File: src/rtl/temporizador_pkg.sv
// temporizador_pkg: shared states, flag encodings and default width for the RGB phase timer.
package temporizador_pkg;
   localparam int W_DEF = 5;
   typedef enum logic [1:0] {IDLE, RED, GREEN, BLUE} state_t;
   localparam logic [2:0] FLAG_NONE = 3'b000;
   localparam logic [2:0] FLAG_R    = 3'b001;
   localparam logic [2:0] FLAG_G    = 3'b010;
   localparam logic [2:0] FLAG_B    = 3'b100;
   function automatic logic [2:0] flag_of(state_t s);
      return s == RED ? FLAG_R : s == GREEN ? FLAG_G : s == BLUE ? FLAG_B : FLAG_NONE;
   endfunction
endpackage

File: src/rtl/temporizador_edge.sv
// temporizador_edge: rising-edge detector, reset clears the history so a high input counts as an edge.
module temporizador_edge (
   input  logic clk,
   input  logic rst,
   input  logic i_sig,
   output logic o_rise
);
   logic r_d;
   always_ff @(posedge clk or posedge rst)
      if (rst) r_d <= 1'b0;
      else     r_d <= i_sig;
   assign o_rise = i_sig & ~r_d;
endmodule

File: src/rtl/temporizador.sv
// temporizador: one R->G->B pass per enter edge, each phase held for its latched cycle count.
module temporizador
   import temporizador_pkg::*;
#(
   parameter int W = W_DEF
) (
   input  logic         clk,
   input  logic         rst,
   input  logic         enter,
   input  logic [W-1:0] ciclos_R,
   input  logic [W-1:0] ciclos_G,
   input  logic [W-1:0] ciclos_B,
   output logic [2:0]   flags
);
   localparam logic [W-1:0] ONE = {{(W-1){1'b0}}, 1'b1};
   state_t       r_state, w_next;
   logic [W-1:0] r_cnt, r_lat_r, r_lat_g, r_lat_b;
   logic [W-1:0] w_r, w_g, w_b, w_load;
   logic         w_start, w_idle, w_adv;
   temporizador_edge u_edge (
      .clk   (clk),
      .rst   (rst),
      .i_sig (enter),
      .o_rise(w_start)
   );
   // In IDLE the live inputs stand in for the latches so the first phase starts on the start edge.
   always_comb begin
      w_idle = r_state == IDLE;
      w_r    = w_idle ? ciclos_R : r_lat_r;
      w_g    = w_idle ? ciclos_G : r_lat_g;
      w_b    = w_idle ? ciclos_B : r_lat_b;
      w_adv  = w_idle ? w_start : r_cnt == '0;
      w_next = r_state;
      if (w_adv)
         w_next = (w_idle && w_r != '0) ? RED :
                  ((w_idle || r_state == RED) && w_g != '0) ? GREEN :
                  (r_state != BLUE && w_b != '0) ? BLUE : IDLE;
      w_load = w_next == RED ? w_r - ONE : w_next == GREEN ? w_g - ONE :
               w_next == BLUE ? w_b - ONE : '0;
   end
   always_ff @(posedge clk or posedge rst) begin
      if (rst) begin
         r_state <= IDLE;
         flags   <= FLAG_NONE;
         r_cnt   <= '0;
         r_lat_r <= '0;
         r_lat_g <= '0;
         r_lat_b <= '0;
      end else begin
         r_state <= w_next;
         flags   <= flag_of(w_next);
         r_cnt   <= w_adv ? w_load : w_idle ? r_cnt : r_cnt - ONE;
         if (w_idle && w_start) begin
            r_lat_r <= ciclos_R;
            r_lat_g <= ciclos_G;
            r_lat_b <= ciclos_B;
         end
      end
   end
endmodule

File: config.mk
export PLATFORM = ihp-sg13g2
export DESIGN_NAME = temporizador
export DESIGN_NICKNAME = d
export VERILOG_FILES = /design/src/rtl/temporizador_pkg.sv /design/src/rtl/temporizador_edge.sv /design/src/rtl/temporizador.sv
export SDC_FILE = /design/constraint.sdc
export NUM_CORES = 1
export LEC_CHECK = 0
export ABC_AREA = 1
export BUFFER_PORTS_ARGS = -buffer_cell sg13g2_buf_1
export CORE_MARGIN = 35
export CORE_UTILIZATION = 55
export DETAILED_ROUTE_END_ITERATION = 7
export PLACE_DENSITY = 0.86
export SLEW_MARGIN = 30
export SYNTH_ARGS = -nofsm -noshare
export SYNTH_HDL_FRONTEND = slang
export SYNTH_SLANG_ARGS = --single-unit
File: constraint.sdc
create_clock -name clk -period 1.95 [get_ports clk]
set_clock_uncertainty 0.2 [all_clocks]
set_input_delay 0.39 -clock clk [delete_from_list [all_inputs] [get_ports clk]]
set_output_delay 0.39 -clock clk [all_outputs]
set_load 0.02 [all_outputs]
File: ihp-sg13g2_excerpts/config.mk
# Excerpt of ihp-sg13g2/config.mk
# A value set with ?= is a default, which the design's own settings replace.
export DONT_USE_CELLS += \
sg13g2_lgcp_1 \
sg13g2_sighold \
sg13g2_slgcp_1 \
sg13g2_dfrbp_2
export IO_PLACER_V ?= Metal2
export IO_PLACER_H ?= Metal3
export CORE_MARGIN ?= 17.5
export PLACE_DENSITY ?= 0.65
export MIN_ROUTING_LAYER    ?= Metal2
export MAX_ROUTING_LAYER    ?= Metal5
File: ihp-sg13g2_excerpts/tech.lef
# Excerpt of ihp-sg13g2/lef/sg13g2_tech.lef
LAYER Metal2
  TYPE ROUTING ;
  DIRECTION VERTICAL ;
  PITCH 0.48 ;
  WIDTH 0.20 ;
END Metal2
LAYER Metal3
  TYPE ROUTING ;
  DIRECTION HORIZONTAL ;
  PITCH 0.42 ;
  WIDTH 0.20 ;
END Metal3
LAYER Metal4
  TYPE ROUTING ;
  DIRECTION VERTICAL ;
  PITCH 0.48 ;
  WIDTH 0.20 ;
END Metal4
LAYER Metal5
  TYPE ROUTING ;
  DIRECTION HORIZONTAL ;
  PITCH 0.42 ;
  WIDTH 0.20 ;
END Metal5
# Excerpt of ihp-sg13g2/lef/sg13g2_stdcell.lef
SITE CoreSite
  CLASS CORE ;
  SIZE 0.48 BY 3.78 ;
END CoreSite
File: ihp-sg13g2_excerpts/setRC.tcl
# Excerpt of ihp-sg13g2/setRC.tcl
# kohm/um and pF/um, for estimates until the routed wires are extracted.
set_layer_rc -layer Metal2 -resistance 2.53519E-03 -capacitance 1.69121E-04
set_layer_rc -layer Metal3 -resistance 1.54329E-03 -capacitance 1.82832E-04
set_layer_rc -layer Metal4 -resistance 6.31424E-04 -capacitance 1.66454E-04
set_layer_rc -layer Metal5 -resistance 6.84051E-04 -capacitance 8.57431E-05
set_wire_rc -signal -resistance 2.07259E-03 -capacitance 1.73072E-04
set_wire_rc -clock -resistance 2.48603E-03 -capacitance 1.44812E-04
File: ihp-sg13g2_excerpts/cells.lib
/* An excerpt, not the whole library; the values are those that the flow read. Cells: for some kinds
   of gate, the type with the most instances after synthesis (run 1). Some cells of the worst setup
   path after layout (run 1) are included. Some of that path's arcs have their delay table, with
   only the index points near the path's slews and loads. Of an arc's conditions, only those that
   set its delay on the path are kept. The other tables are samples, cut to their first index
   points. Everything else is left out. */
/* ihp-sg13g2/lib/sg13g2_stdcell_typ_1p20V_25C.lib */
library (sg13g2_stdcell_typ_1p20V_25C) {
  delay_model : table_lookup;
  capacitive_load_unit (1,pf);
  leakage_power_unit : "1pW";
  time_unit : "1ns";
  voltage_unit : "1V";
  input_threshold_pct_fall : 50;
  input_threshold_pct_rise : 50;
  nom_temperature : 25;
  nom_voltage : 1.2;
  output_threshold_pct_fall : 50;
  output_threshold_pct_rise : 50;
  slew_lower_threshold_pct_fall : 20;
  slew_lower_threshold_pct_rise : 20;
  slew_upper_threshold_pct_fall : 80;
  slew_upper_threshold_pct_rise : 80;
  operating_conditions (sg13g2_stdcell_typ_1p20V_25C) {
    process : 1;
    temperature : 25;
    voltage : 1.2;
  }
  power_lut_template (POWER_7x7ds1) {
    variable_1 : input_transition_time;
    variable_2 : total_output_net_capacitance;
  }
  lu_table_template (TIMING_DELAY_7x7ds1) {
    variable_1 : input_net_transition;
    variable_2 : total_output_net_capacitance;
  }
  power_lut_template (passive_POWER_7x1ds1) {
    variable_1 : input_transition_time;
  }
  cell (sg13g2_a21oi_1) {
    area : 9.072;
    cell_leakage_power : 114.477;
    pin (Y) {
      direction : "output";
      function : "!((A1*A2)+B1)";
      max_capacitance : 0.3;
    }
    pin (A1) {
      direction : "input";
      capacitance : 0.00301392;
    }
    pin (A2) {
      direction : "input";
      capacitance : 0.00304949;
    }
    pin (B1) {
      direction : "input";
      capacitance : 0.00287829;
    }
  }
  cell (sg13g2_a21oi_2) {
    area : 14.5152;
    pin (Y) {
      direction : "output";
      function : "!((A1*A2)+B1)";
      max_capacitance : 0.6;
      timing () {
        related_pin : "A2";
        timing_sense : negative_unate;
        timing_type : combinational;
        cell_rise (TIMING_DELAY_7x7ds1) {
          index_1 ("0.0186, 0.0966, 0.174, 0.3294");
          index_2 ("0.001, 0.0468");
          values ( \
            "0.0509954, 0.185723", \
            "0.0785486, 0.218856", \
            "0.0945351, 0.246691", \
            "0.115043, 0.29586" \
          );
        }
      }
    }
    pin (A1) {
      direction : "input";
      capacitance : 0.00581304;
    }
    pin (A2) {
      direction : "input";
      capacitance : 0.00608028;
    }
    pin (B1) {
      direction : "input";
      capacitance : 0.00564011;
    }
  }
  cell (sg13g2_buf_8) {
    area : 23.5872;
    pin (X) {
      direction : "output";
      function : "A";
      max_capacitance : 2.4;
      timing () {
        related_pin : "A";
        timing_sense : positive_unate;
        timing_type : combinational;
        cell_rise (TIMING_DELAY_7x7ds1) {
          index_1 ("0.0966, 0.174, 0.3294");
          index_2 ("0.001, 0.1872, 0.312");
          values ( \
            "0.0936785, 0.167695, 0.211413", \
            "0.118276, 0.194256, 0.23788", \
            "0.153844, 0.234287, 0.277558" \
          );
        }
      }
    }
    pin (A) {
      direction : "input";
      capacitance : 0.00856578;
    }
  }
  cell (sg13g2_dfrbpq_1) {
    area : 48.9888;
    cell_leakage_power : 510.516;
    pin (Q) {
      direction : "output";
      function : "IQ";
      max_capacitance : 0.3;
      timing () {
        related_pin : "CLK";
        timing_sense : non_unate;
        timing_type : rising_edge;
        cell_fall (TIMING_DELAY_7x7ds1) {
          index_1 ("0.0186, 0.0966, 0.174");
          index_2 ("0.001, 0.0234");
          values ( \
            "0.154285, 0.209118", \
            "0.191894, 0.246853", \
            "0.217177, 0.272107" \
          );
        }
      }
    }
    pin (CLK) {
      direction : "input";
      capacitance : 0.00276968;
      internal_power () {
        rise_power (passive_POWER_7x1ds1) {
          index_1 ("0.0186, 0.0966");
          values ( \
            "0.0110468, 0.0106605" \
          );
        }
      }
    }
    pin (D) {
      direction : "input";
      capacitance : 0.00141962;
    }
    pin (RESET_B) {
      direction : "input";
      capacitance : 0.00508666;
    }
    ff (IQ,IQN) {
      clear : "RESET_B'";
      clocked_on : "CLK";
      next_state : "D";
    }
  }
  cell (sg13g2_nand2_1) {
    area : 7.2576;
    cell_leakage_power : 81.2456;
    pin (Y) {
      direction : "output";
      function : "!(A*B)";
      max_capacitance : 0.3;
      timing () {
        related_pin : "A";
        timing_sense : negative_unate;
        timing_type : combinational;
        cell_rise (TIMING_DELAY_7x7ds1) {
          index_1 ("0.0186, 0.0966, 0.174");
          index_2 ("0.001, 0.0234");
          values ( \
            "0.022718, 0.0868603", \
            "0.0437056, 0.129513", \
            "0.0541793, 0.163308" \
          );
        }
      }
      internal_power () {
        related_pin : "B";
        rise_power (POWER_7x7ds1) {
          index_1 ("0.0186, 0.0966");
          index_2 ("0.001, 0.0234, 0.039");
          values ( \
            "0.00191815, 0.00206323, 0.00203896", \
            "0.00176814, 0.00192937, 0.00193448" \
          );
        }
      }
    }
    pin (A) {
      direction : "input";
      capacitance : 0.00288593;
    }
    pin (B) {
      direction : "input";
      capacitance : 0.00297812;
    }
  }
  cell (sg13g2_nand2_2) {
    area : 10.8864;
    pin (Y) {
      direction : "output";
      function : "!(A*B)";
      max_capacitance : 0.6;
      timing () {
        related_pin : "A";
        timing_sense : negative_unate;
        timing_type : combinational;
        cell_fall (TIMING_DELAY_7x7ds1) {
          index_1 ("0.0186, 0.0966, 0.174");
          index_2 ("0.001, 0.0468");
          values ( \
            "0.027759, 0.128487", \
            "0.0486642, 0.169885", \
            "0.0604594, 0.205843" \
          );
        }
      }
    }
    pin (A) {
      direction : "input";
      capacitance : 0.00559162;
    }
    pin (B) {
      direction : "input";
      capacitance : 0.00571313;
    }
  }
  cell (sg13g2_nor2_1) {
    area : 7.2576;
    cell_leakage_power : 82.9235;
    pin (Y) {
      direction : "output";
      function : "!(A+B)";
      max_capacitance : 0.3;
    }
    pin (A) {
      direction : "input";
      capacitance : 0.00304068;
    }
    pin (B) {
      direction : "input";
      capacitance : 0.00291906;
    }
  }
  cell (sg13g2_nor2_2) {
    area : 10.8864;
    pin (Y) {
      direction : "output";
      function : "!(A+B)";
      max_capacitance : 0.3;
      timing () {
        related_pin : "A";
        timing_sense : negative_unate;
        timing_type : combinational;
        cell_rise (TIMING_DELAY_7x7ds1) {
          index_1 ("0.0186, 0.0966, 0.174, 0.3294");
          index_2 ("0.001, 0.0234, 0.039");
          values ( \
            "0.0393946, 0.106203, 0.15156", \
            "0.0627281, 0.136898, 0.183051", \
            "0.0745904, 0.16073, 0.209575", \
            "0.0886413, 0.198483, 0.254663" \
          );
        }
      }
    }
    pin (A) {
      direction : "input";
      capacitance : 0.00580332;
    }
    pin (B) {
      direction : "input";
      capacitance : 0.00560432;
    }
  }
  cell (sg13g2_o21ai_1) {
    area : 9.072;
    pin (Y) {
      direction : "output";
      function : "!((A1+A2)*B1)";
      max_capacitance : 0.3;
      timing () {
        related_pin : "B1";
        timing_sense : negative_unate;
        timing_type : combinational;
        when : "(!A1 * A2)";
        cell_rise (TIMING_DELAY_7x7ds1) {
          index_1 ("0.0186, 0.0966");
          index_2 ("0.001, 0.0234");
          values ( \
            "0.0262113, 0.103863", \
            "0.049992, 0.147256" \
          );
        }
      }
    }
    pin (A1) {
      direction : "input";
      capacitance : 0.00337155;
    }
    pin (A2) {
      direction : "input";
      capacitance : 0.0033406;
    }
    pin (B1) {
      direction : "input";
      capacitance : 0.00320963;
    }
  }
}
======== Cells and area after synthesis (run 1), for the excerpt's cell types ========
cells by type
  cell                           number  total area (µm²)
  nand2_1                        48      348.4
  dfrbpq_1                       26      1,273.7
  nor2_1                         26      188.7
  a21oi_1                        18      163.3
  o21ai_1                        12      108.9
  nand2_2                        8       87.1
  nor2_2                         5       54.4
  buf_8                          3       70.8
  a21oi_2                        1       14.5
  types not in the excerpt (14)  72      751.2
  total                          219     3,060.9

======== Cell delays on the worst setup path of the routed design (run 1) ========
With extracted wires. A load is pins plus wire; the timer also models wire resistance, so a delay can differ from the table's value at that load.
start of the path
  path kind ............................... reg2reg
  clock arrival at the launching flip-flop .. 0.1963 ns
arc by arc
  cell      timing arc  edges         wire delay to the input (ns)  slew at the input (ns)  fanout  load capacitance (pF)  arc delay (ns)  arrival at the output (ns)
  dfrbpq_1  CLK -> Q    rise -> fall  0.0000                        0.0489                  2       0.0113                 0.1940          0.3903
  nor2_2    A -> Y      fall -> rise  0.0001                        0.0430                  4       0.0258                 0.1224          0.5128
  buf_8     A -> X      rise -> rise  0.0005                        0.1208                  8       0.0394                 0.1164          0.6297
  buf_1     A -> X      rise -> rise  0.0010                        0.0361                  3       0.0172                 0.1046          0.7354
  nand2_2   A -> Y      rise -> fall  0.0002                        0.0778                  1       0.0044                 0.0523          0.7879
  o21ai_1   B1 -> Y     fall -> rise  0.0000                        0.0364                  2       0.0095                 0.0629          0.8508
  nand4_1   D -> Y      rise -> fall  0.0001                        0.1275                  2       0.0116                 0.2030          1.0538
  a21oi_2   A2 -> Y     fall -> rise  0.0002                        0.1736                  3       0.0203                 0.1584          1.2124
  nand2_2   A -> Y      rise -> fall  0.0003                        0.1170                  1       0.0134                 0.0861          1.2987
  nand2_2   A -> Y      fall -> rise  0.0003                        0.0650                  8       0.0381                 0.0965          1.3955
  nand2_2   A -> Y      rise -> fall  0.0005                        0.0927                  6       0.0410                 0.1524          1.5484
  nor2_2    A -> Y      fall -> rise  0.0004                        0.1405                  1       0.0061                 0.0878          1.6366
  nor2_1    B -> Y      rise -> fall  0.0001                        0.0544                  1       0.0037                 0.0394          1.6760
  nand2_1   A -> Y      fall -> rise  0.0000                        0.0475                  1       0.0070                 0.0497          1.7258
  nand2_1   A -> Y      rise -> fall  0.0001                        0.0422                  1       0.0035                 0.0480          1.7739
  nand2_1   A -> Y      fall -> rise  0.0000                        0.0364                  1       0.0027                 0.0329          1.8068
at the end point
  data arrival time ....................... 1.8068 ns
  required time ........................... 1.8330 ns
  path slack .............................. 0.0262 ns

==> out/metrics.cfg, run 1 <==
[routing]
dr.max_layer_used=Metal4
ant_nets=0
drt-pass1-iter-count=4
via_per_inst=5.62
wl_metal2_mm=2.81
dr_wl_metal4_um=389
wl_mm=5.74
drtIter0Drc=118
wl_metal3_mm=2.54
vias=1563
routedWlPerCell_um=20.6
drcViolationCount=0

[worst_hold_path]
hold_path_startpoint=enter
hold_class=in2reg
worstHoldPathCells=1
whs_endpoint=u_edge.r_d$_DFF_PP0_

[clocking]
cts_num_sinks=26
clkLatencyLatePin_ns=0.20
cts_root_buf=buf_4
tritoncts=done
cts_made_buffers=5
clockBufferDepth=2
cts.htree.levels=2
path_clk_slew_ns=0.05
holdBufCountCts=0

[logic_synthesis]
yosysTopAreaCell=dfrbpq_1
yosys.cell_types.count=23
synth_top_area_share_pct=41.6
syn_area_per_cell_sq_um=14.0
syn-cell-area_sq_um=3060
synth_xor_xnor_area_share_pct=5.22
synth_nets=237
synthSimpleGateAreaFrac_pct=32.9
synth_seq_cells=26
synth_comb_area_leader=simple AND/OR/NAND/NOR gates
synth_compound_area_share_pct=9.37
synth_mux_area_share_pct=3.56
ys_seq_area_share_pct=41.6
synthesis.instances=219
synth_area_leaders=dfrbpq_1 42%, nand2_1 11%, nor2_1 6.2%, a21oi_1 5.3%, nor2b_1 4.1%
ys_warn_count=1

[sta]
tightest_slew_ns=0.225
drv_fanout=0
hold_viol_final=0
max_slew_margin_pct=91.0
grt_setup_unrepaired=yes
clock.fmax_mhz=520
slew_viol_final=0
post-route-min-period_ns=1.92
setup_tns_ns=0
setup_ws_ns=0.0262
setup_violations=0
fin_crit_sh_pct=98.7

[power_and_ir_drop]
peakVddDrop_uv=14400
p_seq_share_pct=40.6
internal-power_mw=1.81
clkPwrFrac_pct=7.5
swShare_pct=35.8
powerDensity_nw_per_um2=796
p_comb_share_pct=51.9
power.leakage_nw=117
power_switching_mw=1.01
p_total_mw=2.82

[die]
die_h_um=145
dieWidth_um=145
taps=0
ios=21
core_region_area_sq_um=5060
row_count=18
die_area_sq_um=20900
start_util_pct=60.5

[worst_setup_path]
end_kind=register
ff2ff_path_depth=15
r2r-start=r_state[1]$_DFF_PP0_
cp-start-kind=register
crit_fanout=8
path_class=reg2reg
rr_endpoint=r_cnt[0]$_DFFE_PP0P_
crit_required_ns=1.83
ff2ff_setup_slack_ns=0.03
cp.arrival_ns=1.81

[place]
place.gp.congestion=0.491
place_ws_ns=0.00544
dpl.hpwl_mm=4.30
port_buffers=20
place_inst=254

[layout]
final_util_pct=70.0
n_antenna_cell=0
fillerInstances=237
final_nets=296
fin_cells=278
area_growth_pct=15.8
final_layout_size_suffix_gt1_share_pct=15.8

[global_route]
grt_pass1_wl_mm=8.52
grt-ovfl-total=0
antenna_found_initial=0
grt_max_degree=9
track_usage_pct=3.50
grt_pass1_vias=1456

[status]
outcome=finished, final reports clean

[flow_run]
cap_violations=0

## layer usage
layer | vias to the layer above | GRT usage (%)
Metal1 | 837 | -
Metal2 | 670 | 8.05
Metal3 | 56 | 6.13
Metal4 | 0 | 0.0206
Metal5 | - | 0
## cells in the mapped netlist, drive strengths merged
master / number
dfrbpq: 26
buf: 6
inv: 17
nor2b: 14
nand4: 3
o21ai: 12
nand3: 3
mux2: 6
nor2: 31
nand2b: 5
xnor2: 5
and2: 1
xor2: 6
a21oi: 19
nand2: 56
nor3: 9
## power groups by stage
stage | sequential (mW) | combinational (mW) | clock (mW)
after floorplan | 1.15 | 1.03 | 0
after global placement | 1.15 | 1.22 | 0
after detailed placement | 1.15 | 1.25 | 0
after CTS | 1.14 | 1.27 | 0.220
after global routing | 1.16 | 1.60 | 0.241
final | 1.14 | 1.46 | 0.212
## layout make-up
| cell class | instances | area (sq um) | area share (%) |
|---|---|---|---|
| Clock buffer | 5 | 72.6 | 2.05 |
| Inverter | 17 | 94.3 | 2.66 |
| Multi-Input combinational cell | 170 | 1630 | 45.9 |
| Timing Repair Buffer | 58 | 463 | 13.1 |
| Clock inverter | 2 | 10.9 | 0.307 |
| Sequential cell | 26 | 1280 | 36.0 |
## cell families after synthesis
family / after synthesis
AND/OR/NAND/NOR: 122
AO/OA/AOI/OAI: 31
flip-flops: 26
buffers and inverters: 23
XOR/XNOR: 11
multiplexers: 6
## critical path: stages (launching register included)
cell,delay (ns)
dfrbpq_1,0.19
nor2_2,0.12
buf_8,0.12
buf_1,0.10
nand2_2,0.05
o21ai_1,0.06
nand4_1,0.20
a21oi_2,0.16
nand2_2,0.09
nand2_2,0.10
nand2_2,0.15
nor2_2,0.09
nor2_1,0.04
nand2_1,0.05
nand2_1,0.05
nand2_1,0.03
## state kept, by name (all words and copies together), names as in the netlist
signal / count
r_lat_r: 5
r_cnt: 5
flags: 3
u_edge.r_d: 1
r_lat_b: 5
r_state: 2
r_lat_g: 5
## worst max path at each step
stage / start / slack, ns / to / cells after the start
2_1_floorplan: enter / 0.28 / r_cnt[0]$_DFFE_PP0P_ / 13
3_3_place_gp: ciclos_G[0] / 0.1 / r_cnt[0]$_DFFE_PP0P_ / 15
3_5_place_dp: r_state[0]$_DFF_PP0_ / 0.005 / r_cnt[0]$_DFFE_PP0P_ / 16
4_1_cts: r_state[0]$_DFF_PP0_ / 0.004 / r_cnt[0]$_DFFE_PP0P_ / 16
5_1_grt: r_state[0]$_DFF_PP0_ / -0.08 / r_cnt[0]$_DFFE_PP0P_ / 15
6_report: r_state[1]$_DFF_PP0_ / 0.03 / r_cnt[0]$_DFFE_PP0P_ / 15
## stage by stage
| step | hold WS, ns | cell area [sq um] |
|---|---|---|
| after floorplan | 0.0658 | 3060 |
| final | 0.0954 | 3540 |
| after detailed placement | 0.0827 | 3250 |
| after global placement | 0.0795 | 3250 |
| after global routing | 0.0817 | 3540 |
| after CTS | 0.0892 | 3340 |
## layout by cell type (no fill, tap or decap), drive strengths merged
| cell | synthesis | layout |
|---|---|---|
| xor2 | 6 | 6 |
| nor2b | 14 | 14 |
| nand2 | 56 | 56 |
| nand2b | 5 | 5 |
| dfrbpq | 26 | 26 |
| nor2 | 31 | 31 |
| buf | 6 | 63 |
| xnor2 | 5 | 5 |
| mux2 | 6 | 6 |
| and2 | 1 | 1 |
| nor3 | 9 | 9 |
| a21oi | 19 | 19 |
| o21ai | 12 | 12 |
| nand3 | 3 | 3 |
| inv | 17 | 19 |
| nand4 | 3 | 3 |
## what timing repair did
item	in CTS	in global routing
endpoints found under the setup margin	1	5
pin swaps	2	15
gates resized for setup	0	22
setup buffers	1	16
Note: power is estimated with default switching activity, not from simulation.
==> run 2: changes to the inputs <==
Settings changed: PLACE_DENSITY 0.86 to 0.77.
==> out/metrics.cfg, run 2 (synthesis results as in run 1) <==
[layout]
area_growth_pct=11.4  ; was 15.8%
final_common_cell=nand2_1  ; was buf_1
final_util_pct=67.3  ; was 70.0%
n_antenna_cell=0  ; unchanged
final_layout_size_suffix_gt1_share_pct=12.4  ; was 15.8%
final_nets=285  ; was 296
final_cell_mix=45 x nand2_1, 40 x buf_1, 26 x dfrbpq_1, 25 x nor2_1  ; was 51 x buf_1, 44 x nand2_1, 25 x dfrbpq_1, 20 x nor2_1, 18 x inv_1
design_area_sq_um=3410  ; was 3540 sq um

[worst_setup_path]
crit_fanout=8  ; unchanged
cp.arrival_ns=1.70  ; was 1.81 ns
cp-start-kind=register  ; unchanged
end_kind=register  ; unchanged
path_class=reg2reg  ; unchanged
crit_required_ns=1.83  ; about the same

[routing]
via_per_inst=5.36  ; was 5.62
drcViolationCount=0  ; unchanged
drtIter0Drc=58  ; was 118
routedWlPerCell_um=19.6  ; was 20.6 um
drt-pass1-iter-count=4  ; unchanged
ant_nets=0  ; unchanged
vias=1432  ; was 1563
wl_mm=5.23  ; was 5.74 mm

[clocking]
cts_root_buf=buf_4  ; unchanged
holdBufCountCts=0  ; unchanged
clkLatencyLatePin_ns=0.20  ; about the same
path_clk_slew_ns=0.05  ; about the same
cts.htree.levels=2  ; unchanged
cts_num_sinks=26  ; unchanged
cts_made_buffers=5  ; unchanged
clockBufferDepth=2  ; unchanged
tritoncts=done  ; unchanged

[sta]
setup_violations=0  ; unchanged
drv_fanout=0  ; unchanged
max_slew_margin_pct=90.6  ; was 91.0%
tightest_slew_ns=0.236  ; was 0.225 ns
clock.fmax_mhz=551  ; was 520 MHz
grt_setup_unrepaired=no  ; was yes
hold_viol_final=0  ; unchanged
fin_crit_sh_pct=93.1  ; was 98.7%
slew_viol_final=0  ; unchanged
setup_tns_ns=0  ; unchanged
post-route-min-period_ns=1.82  ; was 1.92 ns

[global_route]
grt-ovfl-total=0  ; unchanged
grt_pass1_vias=1452  ; was 1456
grt_pass1_wl_mm=8.40  ; was 8.52 mm
grt_max_degree=9  ; unchanged
antenna_found_initial=0  ; unchanged
track_usage_pct=3.37  ; was 3.50%

[place]
place_area_sq_um=3280  ; was 3250 sq um
dpl.hpwl_mm=4.28  ; was 4.30 mm
place.gp.congestion=0.494  ; was 0.491
port_buffers=20  ; unchanged

[die]
die_h_um=145  ; unchanged
core_region_area_sq_um=5060  ; unchanged
row_count=18  ; unchanged
dieWidth_um=145  ; unchanged
start_util_pct=60.5  ; unchanged
taps=0  ; unchanged
ios=21  ; unchanged
die_area_sq_um=20900  ; unchanged

[power_and_ir_drop]
powerDensity_nw_per_um2=785  ; was 796 nW/um^2
peakVddDrop_uv=5720  ; was 14400 uV
power.leakage_nw=117  ; about the same

[flow_run]
cap_violations=0  ; unchanged

[worst_hold_path]
hold_class=in2reg  ; unchanged

[status]
outcome=finished, final reports clean  ; unchanged

==> run 2: changes by cell type in the layout (fill, tap and decap cells not counted), sizes merged <==
cell | previous run | this run
buf | 63 | 52
==> run 2: per-stage QoR <==
step           power, mW  setup slack, ns  hold WS (ns)  cells
6_report            2.68            0.134        0.0921    267
2_1_floorplan       2.18            0.278        0.0658    219
4_1_cts             2.64           0.0414        0.0855    265
3_3_place_gp        2.40           0.0947        0.0779    258
5_1_grt             2.85          0.00194        0.0800    267
3_5_place_dp        2.42           0.0721        0.0840    258
==> run 2: routing by layer <==
metal,vias up,track usage [%],wire length (um)
Metal1,813,-,-
Metal2,609,7.93,2680
Metal3,10,5.77,2470
Metal4,0,0,74
Metal5,-,0,0
==> run 2: critical path: stages (launching register included) <==
cell	delay (ns)
dfrbpq_1	0.19
nor2_2	0.08
buf_2	0.14
buf_8	0.10
nor2b_1	0.03
a21oi_1	0.10
nand4_1	0.17
nand2_1	0.07
nand2_1	0.07
nand2_2	0.04
nand2_2	0.10
buf_1	0.11
nor3_1	0.11
nor2_1	0.06
nand2_1	0.05
nand2_1	0.05
nand2_1	0.03
==> run 2: layout make-up <==
class,instances,area [sq um]
Fill cell,278,1650
Multi-Input combinational cell,170,1580
Sequential cell,26,1270
Timing Repair Buffer,47,374
Inverter,17,94.3
Clock buffer,5,72.6
Clock inverter,2,10.9
==> run 2: final timing paths <==
path                                             start                      to  slack (ns)  cells after the start
worst max-delay path              r_state[1]$_DFF_PP0_    r_cnt[0]$_DFFE_PP0P_        0.13                     16
worst min-delay path                             enter    u_edge.r_d$_DFF_PP0_        0.09                      1
worst max register to register    r_state[1]$_DFF_PP0_    r_cnt[0]$_DFFE_PP0P_        0.13                     16
worst min register to register  r_lat_g[2]$_DFFE_PP0P_  r_lat_g[2]$_DFFE_PP0P_        0.10                      2
max in group asynchronous                          rst  r_lat_b[1]$_DFFE_PP0P_        0.83                      4
min in group asynchronous                          rst    r_state[1]$_DFF_PP0_        0.39                      2
==> run 2: report_power, final <==
group	internal [mW]	switching (mW)	total, mW
registers	1.06	0.0842	1.14
clock network	0.0981	0.118	0.216
logic	0.592	0.725	1.32
==> run 2: what timing repair did <==
item,4_1_cts,5_1_grt
resized for setup,0,7
setup endpoints to repair,0,5
setup buffers,0,2
==> run 3: changes to the inputs <==
Settings changed: REMOVE_ABC_BUFFERS set to 1.
==> out/metrics.cfg, run 3 (synthesis results as in run 1) <==
[status]
outcome=finished, final reports clean  ; unchanged

[place]
place_inst=252  ; was 258
place.gp.congestion=0.494  ; about the same
dpl.hpwl_mm=4.28  ; about the same
place_ws_ns=0.0298  ; was 0.0721 ns
port_buffers=20  ; unchanged
place_area_sq_um=3240  ; was 3280 sq um

[die]
taps=0  ; unchanged
ios=21  ; unchanged
die_h_um=145  ; unchanged
start_util_pct=60.5  ; unchanged
die_area_sq_um=20900  ; unchanged
core_region_area_sq_um=5060  ; unchanged
dieWidth_um=145  ; unchanged
row_count=18  ; unchanged

[layout]
final_util_pct=68.1  ; was 67.3%
n_antenna_cell=0  ; unchanged
design_area_sq_um=3450  ; was 3410 sq um
final_nets=289  ; was 285
final_cell_mix=47 x nand2_1, 45 x buf_1, 25 x dfrbpq_1, 24 x nor2_1, 18 x inv_1  ; was 45 x nand2_1, 40 x buf_1, 26 x dfrbpq_1, 25 x nor2_1
final_common_cell=nand2_1  ; unchanged
fillerInstances=270  ; was 278
final_layout_size_suffix_gt1_share_pct=12.5  ; was 12.4%
area_growth_pct=12.7  ; was 11.4%
fin_cells=271  ; was 267

[worst_hold_path]
hold_path_startpoint=enter  ; unchanged
worstHoldPathCells=1  ; unchanged
hold_class=in2reg  ; unchanged
whs_endpoint=u_edge.r_d$_DFF_PP0_  ; unchanged

[routing]
drt-pass1-iter-count=4  ; unchanged
drcViolationCount=0  ; unchanged
via_per_inst=5.49  ; was 5.36
drtIter0Drc=74  ; was 58
ant_nets=0  ; unchanged
wl_mm=5.42  ; was 5.23 mm
vias=1487  ; was 1432
routedWlPerCell_um=20.0  ; was 19.6 um

[worst_setup_path]
r2r-start=r_state[0]$_DFF_PP0_  ; was r_state[1]$_DFF_PP0_
cp.arrival_ns=1.80  ; was 1.70 ns
rr_endpoint=r_cnt[1]$_DFFE_PP0P_  ; was r_cnt[0]$_DFFE_PP0P_
cp-start-kind=register  ; unchanged
ff2ff_setup_slack_ns=0.04  ; was 0.13 ns
ff2ff_path_depth=16  ; unchanged
slowest_delay_ns=0.22  ; was 0.19 ns
end_kind=register  ; unchanged
slowest_stage=nand4_1  ; was dfrbpq_1
crit_required_ns=1.83  ; about the same
crit_fanout=7  ; was 8
crit_chain=nor2_2 > buf_8 > buf_4 > nand2_2 > o21ai_1 > nand4_1 > a21oi_2 > nand2_2 > nand2_2 > nand2_2 > buf_1 > nor2b_1 > nor2_1 > nand2_1 > nand2_1 > nand2_1  ; was nor2_2 > buf_2 > buf_8 > nor2b_1 > a21oi_1 > nand4_1 > nand2_1 > nand2_1 > nand2_2 > nand2_2 > buf_1 > nor3_1 > nor2_1 > nand2_1 > nand2_1 > nand2_1
path_class=reg2reg  ; unchanged
path_common_cell=nand2_2  ; was nand2_1

[sta]
fin_crit_sh_pct=98.2  ; was 93.1%
clock.fmax_mhz=522  ; was 551 MHz
setup_tns_ns=0  ; unchanged
max_slew_margin_pct=91.8  ; was 90.6%
tightest_slew_ns=0.205  ; was 0.236 ns
drv_fanout=0  ; unchanged
grt_setup_unrepaired=yes  ; was no
hold_viol_final=0  ; unchanged
setup_ws_ns=0.0359  ; was 0.134 ns
post-route-min-period_ns=1.91  ; was 1.82 ns
slew_viol_final=0  ; unchanged
setup_violations=0  ; unchanged
hold_ws_ns=0.0769  ; was 0.0921 ns

[clocking]
cts_root_buf=buf_4  ; unchanged
cts.htree.levels=2  ; unchanged
cts_num_sinks=26  ; unchanged
path_clk_slew_ns=0.05  ; about the same
clockBufferDepth=2  ; unchanged
tritoncts=done  ; unchanged
holdBufCountCts=0  ; unchanged
cts_made_buffers=5  ; unchanged
clkLatencyLatePin_ns=0.20  ; about the same

[global_route]
track_usage_pct=3.40  ; was 3.37%
grt_pass1_wl_mm=8.42  ; was 8.40 mm
grt_pass1_vias=1440  ; was 1452
antenna_found_initial=0  ; unchanged
grt-ovfl-total=0  ; unchanged
grt_max_degree=9  ; unchanged

[flow_run]
cap_violations=0  ; unchanged

[power_and_ir_drop]
p_total_mw=2.73  ; was 2.68 mW
peakVddDrop_uv=7530  ; was 5720 uV
power.leakage_nw=116  ; was 117 nW
powerDensity_nw_per_um2=791  ; was 785 nW/um^2

[run 3: cell types whose count changed in the layout (fill, tap and decap cells not counted), sizes merged]
| cell | before | now |
|---|---|---|
| buf | 52 | 56 |
[run 3: power breakdown]
part           switching, mW  internal (mW)
Sequential            0.0825           1.06
Combinational          0.758          0.616
Clock                  0.113         0.0979
[run 3: how the worst max path moves through the flow]
stage / start / endpoint / cells past startpoint
floorplan: r_state[1]$_DFF_PP0_ / r_cnt[3]$_DFFE_PP0P_ / 13
global placement: ciclos_R[1] / r_cnt[2]$_DFFE_PP0P_ / 14
detailed placement: ciclos_R[1] / r_cnt[3]$_DFFE_PP0P_ / 14
CTS: r_state[0]$_DFF_PP0_ / r_cnt[3]$_DFFE_PP0P_ / 14
global route: r_state[0]$_DFF_PP0_ / r_cnt[1]$_DFFE_PP0P_ / 16
finish: r_state[0]$_DFF_PP0_ / r_cnt[1]$_DFFE_PP0P_ / 16
[run 3: area by class of cell]
class,count,area (sq um),share of cell area [%]
clock inverters,2,10.9,0.316
multi-input cells,170,1590,46.1
clock buffers,5,72.6,2.10
inverters,17,94.3,2.74
flip-flops and latches,26,1280,37.0
repair buffers,51,406,11.8
[run 3: metal layers]
| layer | GRT usage, % | part of all wire [%] | routed length (um) | up-vias |
|---|---|---|---|---|
| Metal1 | - | - | - | 821 |
| Metal2 | 8.52 | 56 | 3040 | 631 |
| Metal3 | 5.41 | 41 | 2240 | 35 |
| Metal4 | 0 | 2.6 | 143 | 0 |
| Metal5 | 0 | 0 | 0 | - |
[run 3: repair_timing]
item | CTS | global route
resized for setup | 0 | 9
setup buffers | 0 | 12
endpoints found under the setup margin | 0 | 5
[run 3: critical path: cells and delay by family, from the launching register on]
kind,cells,cell delay (ns)
AND/OR/NAND/NOR,11,0.88
flip-flops,1,0.20
AO/OA/AOI/OAI,2,0.21
buffers and inverters,3,0.32
